[src/rtl/if_id_stall_ctrl.sv]
// if_id_stall_ctrl: IF/ID register with stall/flush control, stall timeout and optional STALL_PERF_CNT_EN counters
module if_id_stall_ctrl #(
   parameter logic [31:0] NOP_INST  = 32'h0000_0013,
   parameter int unsigned MAX_STALL = 4
) (
   input  logic        clk,
   input  logic        rst,
   input  logic        stall_req,
   input  logic        flush_req,
   input  logic [31:0] if_pc,
   input  logic [31:0] if_inst,
   output logic [31:0] id_pc,
   output logic [31:0] id_inst,
   output logic        id_valid,
   output logic        pc_write,
   output logic        id_ex_bubble,
   output logic        stall_timeout,
   output logic [31:0] stall_cnt,
   output logic [31:0] flush_cnt
);
   typedef enum logic {RUN, STALL} state_t;
   localparam logic [3:0] MAX_LEN = 4'(MAX_STALL);
   state_t      state_q, state_d;
   logic [3:0]  run_len_q, run_len_d;
   logic [31:0] id_pc_q, id_pc_d, id_inst_q, id_inst_d;
   logic        id_valid_q, id_valid_d, stall_timeout_q, stall_timeout_d;
   logic        eff_stall;
   assign eff_stall    = stall_req & ~flush_req;
   assign pc_write     = ~eff_stall;
   assign id_ex_bubble = stall_req | flush_req;
   assign id_pc        = id_pc_q;
   assign id_inst      = id_inst_q;
   assign id_valid     = id_valid_q;
   assign stall_timeout = stall_timeout_q;
   // IF/ID next value: flush squashes, stall holds, otherwise advance
   always_comb begin
      id_pc_d    = flush_req ? 32'd0 : stall_req ? id_pc_q : if_pc;
      id_inst_d  = flush_req ? NOP_INST : stall_req ? id_inst_q : if_inst;
      id_valid_d = flush_req ? 1'b0 : stall_req ? id_valid_q : 1'b1;
   end
   // stall-run FSM next state; run length saturates at 15
   always_comb begin
      state_d   = eff_stall ? STALL : RUN;
      run_len_d = !eff_stall ? 4'd0 :
                  state_q == RUN ? 4'd1 :
                  run_len_q == 4'hF ? 4'hF : run_len_q + 4'd1;
   end
   // sticky timeout raised on the edge where the run length hits the limit
   always_comb begin
      stall_timeout_d = stall_timeout_q | (eff_stall & (run_len_d == MAX_LEN));
   end
   // state, IF/ID and timeout registers
   always_ff @(posedge clk) begin
      if (rst) begin
         state_q         <= RUN;
         run_len_q       <= 4'd0;
         id_pc_q         <= 32'd0;
         id_inst_q       <= NOP_INST;
         id_valid_q      <= 1'b0;
         stall_timeout_q <= 1'b0;
      end else begin
         state_q         <= state_d;
         run_len_q       <= run_len_d;
         id_pc_q         <= id_pc_d;
         id_inst_q       <= id_inst_d;
         id_valid_q      <= id_valid_d;
         stall_timeout_q <= stall_timeout_d;
      end
   end
`ifdef STALL_PERF_CNT_EN
   logic [31:0] stall_cnt_q, stall_cnt_d, flush_cnt_q, flush_cnt_d;
   assign stall_cnt = stall_cnt_q;
   assign flush_cnt = flush_cnt_q;
   // saturating event counters
   always_comb begin
      stall_cnt_d = (eff_stall && stall_cnt_q != '1) ? stall_cnt_q + 32'd1 : stall_cnt_q;
      flush_cnt_d = (flush_req && flush_cnt_q != '1) ? flush_cnt_q + 32'd1 : flush_cnt_q;
   end
   // counter registers
   always_ff @(posedge clk) begin
      if (rst) begin
         stall_cnt_q <= 32'd0;
         flush_cnt_q <= 32'd0;
      end else begin
         stall_cnt_q <= stall_cnt_d;
         flush_cnt_q <= flush_cnt_d;
      end
   end
`else
   assign stall_cnt = 32'd0;
   assign flush_cnt = 32'd0;
`endif
endmodule

[config.mk]
export PLATFORM = asap7
export DESIGN_NAME = if_id_stall_ctrl
export DESIGN_NICKNAME = d
export VERILOG_FILES = /design/src/rtl/if_id_stall_ctrl.sv
export SDC_FILE = /design/constraint.sdc
export NUM_CORES = 1
export LEC_CHECK = 0
export BUFFER_PORTS_ARGS = -buffer_cell BUFx4_ASAP7_75t_R
export CORE_MARGIN = 0.5
export CORE_UTILIZATION = 42
export CORNER = TC
export CTS_CLUSTER_DIAMETER = 20
export CTS_CLUSTER_SIZE = 40
export DETAILED_ROUTE_END_ITERATION = 8
export GPL_TIMING_DRIVEN = 1
export PLACE_DENSITY = 0.8
export SYNTH_ARGS = -nofsm -noshare
export SYNTH_HDL_FRONTEND = slang
export SYNTH_SLANG_ARGS = --single-unit
[constraint.sdc]
# times in ps, capacitances in fF
create_clock -name clk -period 150 [get_ports clk]
set_input_delay 7.5 -clock clk [delete_from_list [all_inputs] [get_ports clk]]
set_output_delay 7.5 -clock clk [all_outputs]
set_load 2 [all_outputs]
After elaboration in Yosys (flattened, before gate mapping)
Index checks and enable logic that the tools add are counted.

$add $sub $neg: 1. Equal/unequal tests: 2. Multiplexer cells: 4. Bitwise logic cells: 6. Reductions and logical operators: 1.

Operators with widths (number): 4-bit 2-to-1 mux (3); 4-bit by 1-bit adder with 4-bit output (second input constant) (1); 4-bit by 3-bit equality test with 1-bit output (second input constant) (1); 4-bit equality test (second input constant) (1); 1-bit AND (2); 1-bit inverter (2); 1-bit OR (2); 2-bit OR reduction (1); 1-bit 2-to-1 mux (1).

Bits in registers: 71. Input bits: 68. Output and inout bits: 132. Logic and storage cells: 20.

Logic depth before layout (Yosys ltp)
Gate-level depths: netlist (run 1).

Word-level depth: 7. Depth in mapped cells: 5. Gate-level depth less buffers: 3.

Worst setup path after synthesis (run 1)
No wires, ideal clock.

Path type: flip-flop to flip-flop. Start: reg run_len_q[1]. End: reg stall_timeout_q (netlist: stall_timeout). Setup time: 20.3 ps. Data arrival time: 140.4 ps. Data required time: 129.7 ps. Slack: -10.7 ps. Cell stages (with the launch flop): 4. Path buffers: 0. Clock period less this slack: 160.7 ps. Path through: DFFHQNx1 NOR2x1 AND2x2 AO32x2.

Word-level cells in the longest chain between the ends: 7. Elaborated cells on any way between the ends: 8. Those cells by class: add/sub: 1; eq/ne: 2; mux: 3; bitwise: 2.

Ends and longest elaborated chain: start: declaration (line 24) `logic [3:0] run_len_q, run_len_d;`; start signal: assignment (line 63) `run_len_q <= run_len_d;`; 4-bit by 1-bit adder with 4-bit output or 4-bit equality test (tied branches) (line 46) `run_len_q == 4'hF ? 4'hF : run_len_q + 4'd1;`; 4-bit 2-to-1 mux * (line 46); 4-bit 2-to-1 mux * (line 45) `state_q == RUN ? 4'd1 :`; 4-bit 2-to-1 mux * (line 44) `run_len_d = !eff_stall ? 4'd0 :`; 4-bit by 3-bit equality test with 1-bit output * (line 50) `stall_timeout_d = stall_timeout_q | (eff_stall & (run_len_d == MAX_LEN));`; 1-bit AND * (line 50); 1-bit OR * (line 50); end signal: assignment (line 67) `stall_timeout_q <= stall_timeout_d;`; end: declaration (line 26) `logic id_valid_q, id_valid_d, stall_timeout_q, stall_timeout_d;`.

Mark *: on every way between the ends. The rest lies on a longest branch, timed or not. A chain may end at the register's enable or synchronous reset.

Worst setup path after layout (run 1)
Start: reg id_inst_q[4] (netlist: id_inst[4]). End: out id_inst[4].

RTL lines: start: declaration (line 25) `logic [31:0] id_pc_q, id_pc_d, id_inst_q, id_inst_d;`; start signal: assignment (line 65) `id_inst_q <= id_inst_d;`; end: declaration (line 13) `output logic [31:0] id_inst,`.

No word-level cell between the ends.

==> results of run 1 <==
-- cell families after synthesis --
group | count (synthesis) | synth area share [%]
AND/OR/NAND/NOR | 81 | 15.6
AO/OA/AOI/OAI | 70 | 17.3
flip-flops | 71 | 44.5
other | 1 | 0.0940
buffers and inverters | 157 | 22.5
-- registers in the layout, summed over array words and instances (netlist names) --
name	cells
stall_timeout	1
id_valid	1
run_len_q	4
state_q	1
id_inst	32
id_pc	32
-- where the power goes --
part	leakage, uW	internal, uW	switching (uW)
Combinational	0.0544	160	111
Clock	0.00259	229	199
Sequential	0.0158	580	7.69
Total	0.0728	969	318
-- cell type report --
cell class,count,share of cell area [%]
multi-input cells,151,21.9
tie cells,64,4.02
clock buffers,14,2.63
flip-flops and latches,71,29.7
repair buffers,236,33.5
inverters,72,4.83
clock inverters,2,0.251
well taps,76,3.18
-- synthesized netlist by cell type, types with 2 or more instances --
cell type | count | share of area, %
AND2x2 | 4 | 0.75
AO21x1 | 3 | 0.56
BUFx12f | 2 | 1.1
BUFx2 | 72 | 11
BUFx6f | 10 | 3.1
DFFHQNx1 | 71 | 45
INVx1 | 71 | 6.7
NAND2x1 | 4 | 0.75
NOR2x1 | 4 | 0.75
OA211x2 | 61 | 15
OA21x2 | 4 | 0.88
OR2x2 | 63 | 12
-- worst max-delay path by stage --
| stage | start | endpoint | slack [ps] | depth (start not counted) |
|---|---|---|---|---|
| 6_report | id_inst[4] | id_inst[4] | -19 | 2 |
| 3_5_place_dp | run_len_q[1] | stall_timeout | -13 | 3 |
| 5_1_grt | id_inst[4] | id_inst[4] | -29 | 2 |
| 4_1_cts | id_inst[1] | id_inst[1] | -19 | 2 |
| 2_1_floorplan | run_len_q[0] | stall_timeout | -8 | 3 |
| 3_3_place_gp | run_len_q[1] | stall_timeout | -11 | 3 |
-- repair_timing --
item / CTS / global route
setup buffers: 8 / 9
hold buffers: 49 / 23
hold endpoints to repair: 44 / 23
gates resized for setup: 68 / 26
pin swaps: 1 / 1
endpoints found under the setup margin: 70 / 70
-- metal layers --
layer / GRT usage (%) / share of wire, % / vias to the layer above
M6: 0 / 0 / 0
M2: 15.8 / 34 / 1825
M4: 3.41 / 9.2 / 122
M7: 0 / 0 / -
M1: - / - / 1510
M3: 18.2 / 48 / 283
M5: 4.36 / 8.4 / 0
-- per-stage QoR --
stage / area (um^2) / power (uW) / utilization (%)
after global placement: 59.4 / 830 / 55.3
after CTS: 66.7 / 1270 / 62.0
after global routing: 69.7 / 1320 / 64.9
final: 69.7 / 1290 / 64.9
after floorplan: 49.3 / 774 / -
after detailed placement: 59.4 / 832 / 55.3
-- worst max-delay path: stages, from the launching register on --
cell and delay, ps:
DFFHQNx1 60, INVx1 17, BUFx4f 21
==> impl_results.md, run 1 <==
- Worst rel slew slack: 78.0%
- Core area: 107 um^2
- HPWL Detailed: 659 um
- 1st-iter DRT viols: 48
- Max Fanout on Critical Path: 2
- Max_cap viols: 0
- Worst setup margin: -18.6 ps
- Root Buffer: BUFx2
- First-pass GRT wire length: 1520 um
- Die area: 133 um^2
- Area growth syn-to-layout: 49.9%
- FF/Latch Area: 20.7 um^2
- Gr usage total: 8.56%
- Most common cell after layout, fill and taps aside: BUFx2
- M2 Routed Length: 330 um
- Routed vias/inst: 5.45
- Max Slew Vio Count: 0
- Unrepaired setup endpoints after global routing: yes
- Reg2Reg Setup Slack: -11 ps
- DR WL M4: 90 um
- Clock tree buffer depth: 2
- Worst Tran Pin Value: 70.5 ps
- Fill cell count: 501
- Main synth FF type: DFFHQNx1
- Max Clock Skew: 4.94 ps
- Async SR Flop Fraction: 0%
- Status: finished with violations
- Min-Delay Path Depth: 3
- Final setup vio count: 70
- Nets: 673
- CP required: 143 ps
- I/O pin total: 200
- Fin cells: 686
- Yosys warns: 1
- Sequential fraction of the synthesis area: 44.5%
- DR vias: 3740
- Pwr/cell area: 18400 nW/um^2
- Setup TNS: -771 ps
- Distinct cells, synth: 23
- M3 Routed Length: 473 um
- Pre-Repair DR Iteration Count: 2
- Routability cong.: 0.550
- Routed len/inst: 1.42 um
- Die width: 11.5 um
- Clock-pin slew on the worst setup and hold paths: 37 ps
- Crit path kind: reg -> out
- I/O Buffers: 135
- Synth Instances: 380
- Failing checks: negative setup slack
- Pre-CTS setup slack: -13.1 ps
- Chip height: 11.5 um
- Multi-input gate area: 15.3 um^2
- Avg Cell Area, Syn: 0.122 um^2
- Worst EP arrival: 161 ps
- RR Startpoint: run_len_q[1]
- Diode count: 0
- Clock latency on the worst-skew pair: 63 ps
- Worst reg2reg path depth: 3
- Synthesized area: 46.5 um^2
- Num Clock Sinks: 71
- Total gr overflow: 0
- Antenna-violating nets left: 0
- Worst VDD drop: 7.41 mV
- Hold wc startpoint: if_inst[22]
- Remaining routing DRC violations: 0
- Initial core utilization: 43.3%
- Hold Fails Final Rpt: 0
- Clock tree from TritonCTS: done
- Vias in the first global route: 3664
- Worst r2r dst: stall_timeout
- Final hold slack: 5.13 ps
- WL final: 977 um
- Worst Hold Class: in -> reg
- Placed cell count: 581
- H-tree lvl count: 3
- Most frequent cells in the layout: BUFx2 (82), DFFHQNx1 (71), BUFx4 (69), TIELOx1 (64), OR2x2 (63)
- # rows: 38
- Flops & latches, synth: 71
- Share of cells above drive strength 1: 65.9%
- CTS Buf Count: 9
- Largest net degree at the start of global routing: 44
- Hold endpoint: id_inst[22]
- P_leak: 0.0728 uW
- Minimum clock period after layout: 169 ps
- Worst setup SP type: flop
- Final Cycle Share: 112%
- Setup crit end kind: output pin
- Max Fclk: 5.93 GHz
Note: power is estimated with default switching activity, not from simulation.
==> run 2, diff against run 1 <==
TNS_END_PERCENT = 10   (was default)
==> impl_results.md, run 2 (same netlist as run 1, synthesis figures left out) <==
- Routed len/inst: 1.42 um (about the same)
- Min-Delay Path Depth: 3 (unchanged)
- Pwr/cell area: 18600 nW/um^2 (+1.0%)
- Root Buffer: BUFx2
- Failing checks: negative setup slack
- Core area: 107 um^2 (unchanged)
- Max Slew Vio Count: 0 (unchanged)
- Pre-Repair DR Iteration Count: 2 (unchanged)
- Crit path kind: reg -> out
- Worst setup SP type: flop
- M3 Routed Length: 455 um (-3.8%)
- First-pass GRT wire length: 1520 um (-0.13%)
- Nets: 662 (-1.6%)
- H-tree lvl count: 3 (unchanged)
- HPWL Detailed: 659 um (unchanged)
- Antenna-violating nets left: 0 (unchanged)
- Critical path buffers and inverters: 2 (unchanged)
- Worst rel slew slack: 80.6% (+2.6 points)
- CTS Buf Count: 9 (unchanged)
- Vias in the first global route: 3633 (-0.85%)
- Chip height: 11.5 um (unchanged)
- Die width: 11.5 um (unchanged)
- Hold Fails Final Rpt: 0 (unchanged)
- Routability cong.: 0.550 (unchanged)
- Worst reg2reg path depth: 3 (unchanged)
- CP Depth: 2 (unchanged)
- Largest net degree at the start of global routing: 44 (unchanged)
- CP required: 143 ps (about the same)
- Fin cells: 675 (-1.6%)
- P_leak: 0.0709 uW (-2.7%)
- Placed Area: 59.4 um^2 (unchanged)
- DR vias: 3681 (-1.6%)
- Clock latency on the worst-skew pair: 63 ps (about the same)
- Worst VDD drop: 7.40 mV (-0.19%)
- Routed vias/inst: 5.45 (about the same)
- Worst EP arrival: 161 ps (about the same)
- Diode count: 0 (unchanged)
- Max_cap viols: 0 (unchanged)
- Max Clock Skew: 4.82 ps (-0.128 ps)
- Worst Tran Pin Value: 62.1 ps (-8.40 ps)
- Minimum clock period after layout: 169 ps (+0.0838 ps)
- Most common cell after layout, fill and taps aside: BUFx2
- Highest metal used: M5
- Share of cells above drive strength 1: 65.3% (-0.63 points)
- DR WL M4: 95 um (+5.6%)
- Num Clock Sinks: 71 (unchanged)
- Worst setup margin: -18.7 ps (-0.0838 ps)
- Clock-pin slew on the worst setup and hold paths: 37 ps (about the same)
- Total gr overflow: 0 (unchanged)
- Cell area after layout: 68.7 um^2 (-1.4%)
- Worst path max stage delay: 60 ps (about the same)
- Die area: 133 um^2 (unchanged)
- Crit path max-delay family: flip-flops
- Unrepaired setup endpoints after global routing: yes
- Final hold slack: 5.73 ps (+0.598 ps)
- Max Fanout on Critical Path: 2 (unchanged)
- Max Fclk: 5.93 GHz (about the same)
- Initial core utilization: 43.3% (unchanged)
- Gr usage total: 8.54% (-0.021 points)
- # rows: 38 (unchanged)
- I/O Buffers: 135 (unchanged)
- Status: finished with violations
- Setup crit end kind: output pin
- WL final: 961 um (-1.6%)
- M2 Routed Length: 327 um (-0.91%)
- Area growth syn-to-layout: 47.8%
- Final setup vio count: 70 (unchanged)
- Slowest CP cell: DFFHQNx1
- Remaining routing DRC violations: 0 (unchanged)
- Most frequent cells in the layout: BUFx2 (83), DFFHQNx1 (71), BUFx4 (69), TIELOx1 (64), OR2x2 (63)
- Crit-path cells: INVx1 -> BUFx4f
- Clock tree from TritonCTS: done
- Worst Hold Class: in -> reg
- Placed cell count: 581 (unchanged)
- I/O pin total: 200 (unchanged)
- Clock tree buffer depth: 2 (unchanged)
- Final Cycle Share: 112% (about the same)
- 1st-iter DRT viols: 50 (+4.2%)
[run 2: stage by stage]
stage / worst slack, ps / TNS (ps) / total power [uW] / util (%)
CTS: -18.7 / -977 / 1270 / 61.7
floorplan: -8.15 / -9.42 / 774 / -
finish: -18.7 / -775 / 1280 / 64.0
global placement: -10.7 / -13.9 / 830 / 55.3
global route: -29.2 / -1466 / 1320 / 64.0
detailed placement: -13.1 / -20.5 / 832 / 55.3
[run 2: final timing paths]
path                startpoint  slack (ps)       endpoint
setup / recovery    id_inst[4]         -19     id_inst[4]
hold reg to reg       id_valid          68       id_valid
setup reg to reg  run_len_q[1]         -13  stall_timeout
hold / removal       if_pc[12]           6      id_pc[12]
[run 2: layer usage]
layer / vias to the layer above / track usage, %
M1: 1488 / -
M2: 1792 / 15.9
M3: 279 / 18.0
M4: 122 / 3.47
M5: 0 / 4.36
M6: 0 / 0
M7: - / 0
[run 2: timing repair]
item,CTS,global route
pin swaps,2,0
hold endpoints to repair,44,24
gates cloned,0,0
setup buffers,4,1
hold buffers,49,24
gates resized for setup,68,26
setup endpoints to repair,70,70
[run 2: layout make-up]
type,count,area [um^2]
tie cells,64,2.80
repair buffers,225,22.4
flip-flops and latches,71,20.7
clock buffers,14,1.84
well taps,76,2.22
clock inverters,2,0.175
inverters,72,3.37
multi-input cells,151,15.3
fillers,499,38.7
[run 2: worst min-delay path, delay by kind of cell]
family          cells  cell delay (ps)
buf+inv             1               19
compound gates      1               22
simple gates        1               18
[run 2: report_power, final]
part           total, uW  internal (uW)  leakage [uW]  switching [uW]
combinational        265            156        0.0525             109
sequential           587            580        0.0158            7.69
clock                429            229       0.00259             199
==> run 3, diff against run 2 <==
ABC_AREA = 1   (was default)
==> impl_results.md, run 3 <==
- Final Cycle Share: 118% (+6.0 points)
- CP Depth: 6 (+4)
- Nets: 721 (+8.9%)
- Clock tree buffer depth: 2 (unchanged)
- Routed vias/inst: 5.44 (-0.22%)
- Final core occ: 68.6% (+4.6 points)
- Worst Tran Pin Value: 59.0 ps (-3.10 ps)
- Main synth FF type: DFFHQNx1
- Die area: 132 um^2 (-0.73%)
- First-pass GRT wire length: 1810 um (+20%)
- Sw power: 322 uW (+1.8%)
- Worst setup SP type: flop
- Routed len/inst: 1.51 um (+6.2%)
- Top-area cell type share of the netlist area: 44.9% (+0.35 points)
- Root Buffer: BUFx2
- FF/Latch Area: 20.7 um^2 (unchanged)
- Final hold slack: 6.23 ps (+0.500 ps)
- Antenna-violating nets left: 0 (unchanged)
- Yosys warns: 1 (unchanged)
- Hold wc startpoint: rst
- Total gr overflow: 0 (unchanged)
- Pwr/cell area: 17000 nW/um^2 (-9.0%)
- Remaining routing DRC violations: 0 (unchanged)
- Avg Cell Area, Syn: 0.121 um^2 (-0.78%)
- Chip height: 11.5 um (-0.36%)
- P_leak: 0.0769 uW (+8.5%)
- Num Clock Sinks: 71 (unchanged)
- Fraction of synthesized cell area in xor and xnor cells: 0.348% (+0.35 points)
- Max Fanout on Critical Path: 4 (+2)
- RR Startpoint: run_len_q[0]
- Share of cells above drive strength 1: 68.2% (+3.0 points)
- CP required: 204 ps (+62 ps)
- 1st-iter DRT viols: 50 (unchanged)
- Min-Delay Path Depth: 5 (+2)
- Hold endpoint: stall_timeout
- Critical path buffers and inverters: 1 (-1)
- Simple-Gate Fraction of Synth Area: 3.70% (-12 points)
- Clock tree from TritonCTS: done
- Final setup vio count: 71 (+1.4%)
- H-tree lvl count: 3 (unchanged)
- Pre-CTS setup slack: -26.7 ps (-13.6 ps)
- Max_cap viols: 0 (unchanged)
- Main combinational cell family by area after synthesis: compound AO/OA/AOI/OAI gates
- Flops & latches, synth: 71 (unchanged)
- # rows: 38 (unchanged)
- Crit path kind: reg -> reg
- DR vias: 3994 (+8.5%)
- Vias in the first global route: 4129 (+14%)
- Gr usage total: 10.4% (+1.9 points)
- Fill cell count: 474 (-5.0%)
- CTS Buf Count: 9 (unchanged)
- Seq pwr share: 47.4% (+1.5 points)
- HPWL Detailed: 663 um (+0.70%)
- Cell area after layout: 73.3 um^2 (+6.7%)
- Minimum clock period after layout: 178 ps (+9.05 ps)
- Post-synthesis adder-cell area fraction: 0% (unchanged)
- Clock-pin slew on the worst setup and hold paths: 34 ps (-2 ps)
- Worst setup margin: -27.7 ps (-9.05 ps)
- Sequential fraction of the synthesis area: 44.9% (+0.35 points)
- Pre-Repair DR Iteration Count: 4 (+2)
- Setup crit end kind: flop
- Status: finished with violations
- Clock network fraction of total power: 28.1% (-5.3 points)
- I/O Buffers: 135 (unchanged)
- Die width: 11.5 um (-0.36%)
- Max Fclk: 5.63 GHz (-5.1%)
- Most frequent cells in the layout: BUFx2 (141), OA21x2 (123), DFFHQNx1 (71), BUFx4 (69), TIELOx1 (64)
- WL final: 1110 um (+16%)
- Max Slew Vio Count: 0 (unchanged)
- Clock latency on the worst-skew pair: 63 ps (about the same)
- Largest net degree at the start of global routing: 35 (-20%)
- Worst EP arrival: 232 ps (+71 ps)
- Initial core utilization: 43.2% (-0.12 points)
- Comb power frac: 24.6% (+3.9 points)
- Worst path max stage delay: 71 ps (+11 ps)
- Multi-input gate area: 15.5 um^2 (+1.6%)
- Routability cong.: 0.548 (-0.42%)
- Synth area leaders: DFFHQNx1 (45%), OA21x2 (27%), BUFx2 (11%)
- Worst reg2reg path depth: 6 (+3)
- Worst rel slew slack: 81.6% (+0.97 points)
- Failing checks: negative setup slack
- Reg2Reg Setup Slack: -28 ps (-15 ps)
- Placed Area: 60.0 um^2 (+1.1%)
- Async SR Flop Fraction: 0% (unchanged)
- Slowest CP cell: DFFHQNx1
- Most common cell after layout, fill and taps aside: BUFx2
- Worst r2r dst: stall_timeout
- Synthesized area: 46.1 um^2 (-0.78%)
- Crit path max-delay family: flip-flops
- Pint: 921 uW (-4.5%)
- Commonest cells post-synth: OA21x2 (123), DFFHQNx1 (71), INVx1 (71)
- Synth Instances: 380 (unchanged)
- Distinct cells, synth: 23 (unchanged)
- Worst Hold Class: in -> reg
- Yosys top cell by area: DFFHQNx1
- Core area: 107 um^2 (-0.52%)
- Diode count: 0 (unchanged)
- Sw Ratio: 25.9% (+1.2 points)
- Unrepaired setup endpoints after global routing: yes
- Count leader, synth: OA21x2
- Max Clock Skew: 4.87 ps (+0.0521 ps)
- Crit-path cells: BUFx3 -> OAI21x1 -> NAND2x1 -> NOR2x1 -> NAND3x1 -> AOI21x1
- Area growth syn-to-layout: 58.9%
- I/O pin total: 200 (unchanged)
- Post-synthesis compound-gate area fraction: 29.6% (+12 points)
- Hold Fails Final Rpt: 0 (unchanged)
- Worst VDD drop: 7.84 mV (+6.0%)
run 3: cell type report:
| class | count | area share [%] |
|---|---|---|
| repair buffers | 283 | 36.9 |
| flip-flops and latches | 71 | 28.2 |
| multi-input cells | 152 | 21.2 |
| inverters | 72 | 4.71 |
| tie cells | 64 | 3.82 |
| well taps | 76 | 3.02 |
| clock buffers | 15 | 2.03 |
| clock inverters | 1 | 0.0994 |
run 3: kinds of logic after synthesis:
family / count (synthesis)
buf+inv: 156
compound gates: 134
flops: 71
simple gates: 17
xor+xnor: 1
other cells: 1
run 3: power by group through the flow:
stage	Combinational [uW]	Clock, uW	Sequential [uW]
final	306	349	589
after global routing	318	375	590
after CTS	291	355	587
after detailed placement	232	0	612
after global placement	231	0	611
after floorplan	165	0	611
run 3: worst max path at each step:
stage	startpoint	to	slack (ps)
6_report	run_len_q[0]	stall_timeout	-28
5_1_grt	run_len_q[0]	stall_timeout	-35
4_1_cts	run_len_q[0]	run_len_q[1]	-28
3_5_place_dp	run_len_q[0]	stall_timeout	-27
3_3_place_gp	run_len_q[0]	stall_timeout	-20
2_1_floorplan	run_len_q[0]	stall_timeout	-19
run 3: through the flow:
| step | std cells | TNS, ps | total power (uW) |
|---|---|---|---|
| floorplan | 443 | -34.2 | 776 |
| global route | 734 | -1670 | 1280 |
| CTS | 723 | -1074 | 1230 |
| finish | 734 | -831 | 1240 |
| global placement | 583 | -131 | 843 |
| detailed placement | 583 | -211 | 844 |
run 3: worst register-to-register path: cells and delay by family, from the launching register on:
family / cells / stage delay [ps]
flip-flops: 1 / 71
buffers and inverters: 1 / 28
AND/OR/NAND/NOR: 3 / 42
AO/OA/AOI/OAI: 2 / 28
run 3: routing by layer:
metal	up-vias	GRT usage, %	part of all wire (%)	wire length, um
M1	1608	-	-	-
M2	1978	19.3	33	366
M3	286	21.5	51	561
M4	120	5.21	9.4	104
M5	2	4.98	7.0	78
M6	0	0	0	0
M7	-	0	0	0
run 3: timing repair:
action,4_1_cts,5_1_grt
hold endpoints to repair,69,6
hold buffers,121,10
setup endpoints to repair,71,71
setup buffers,3,1
resized for setup,66,40
pin swaps,7,2
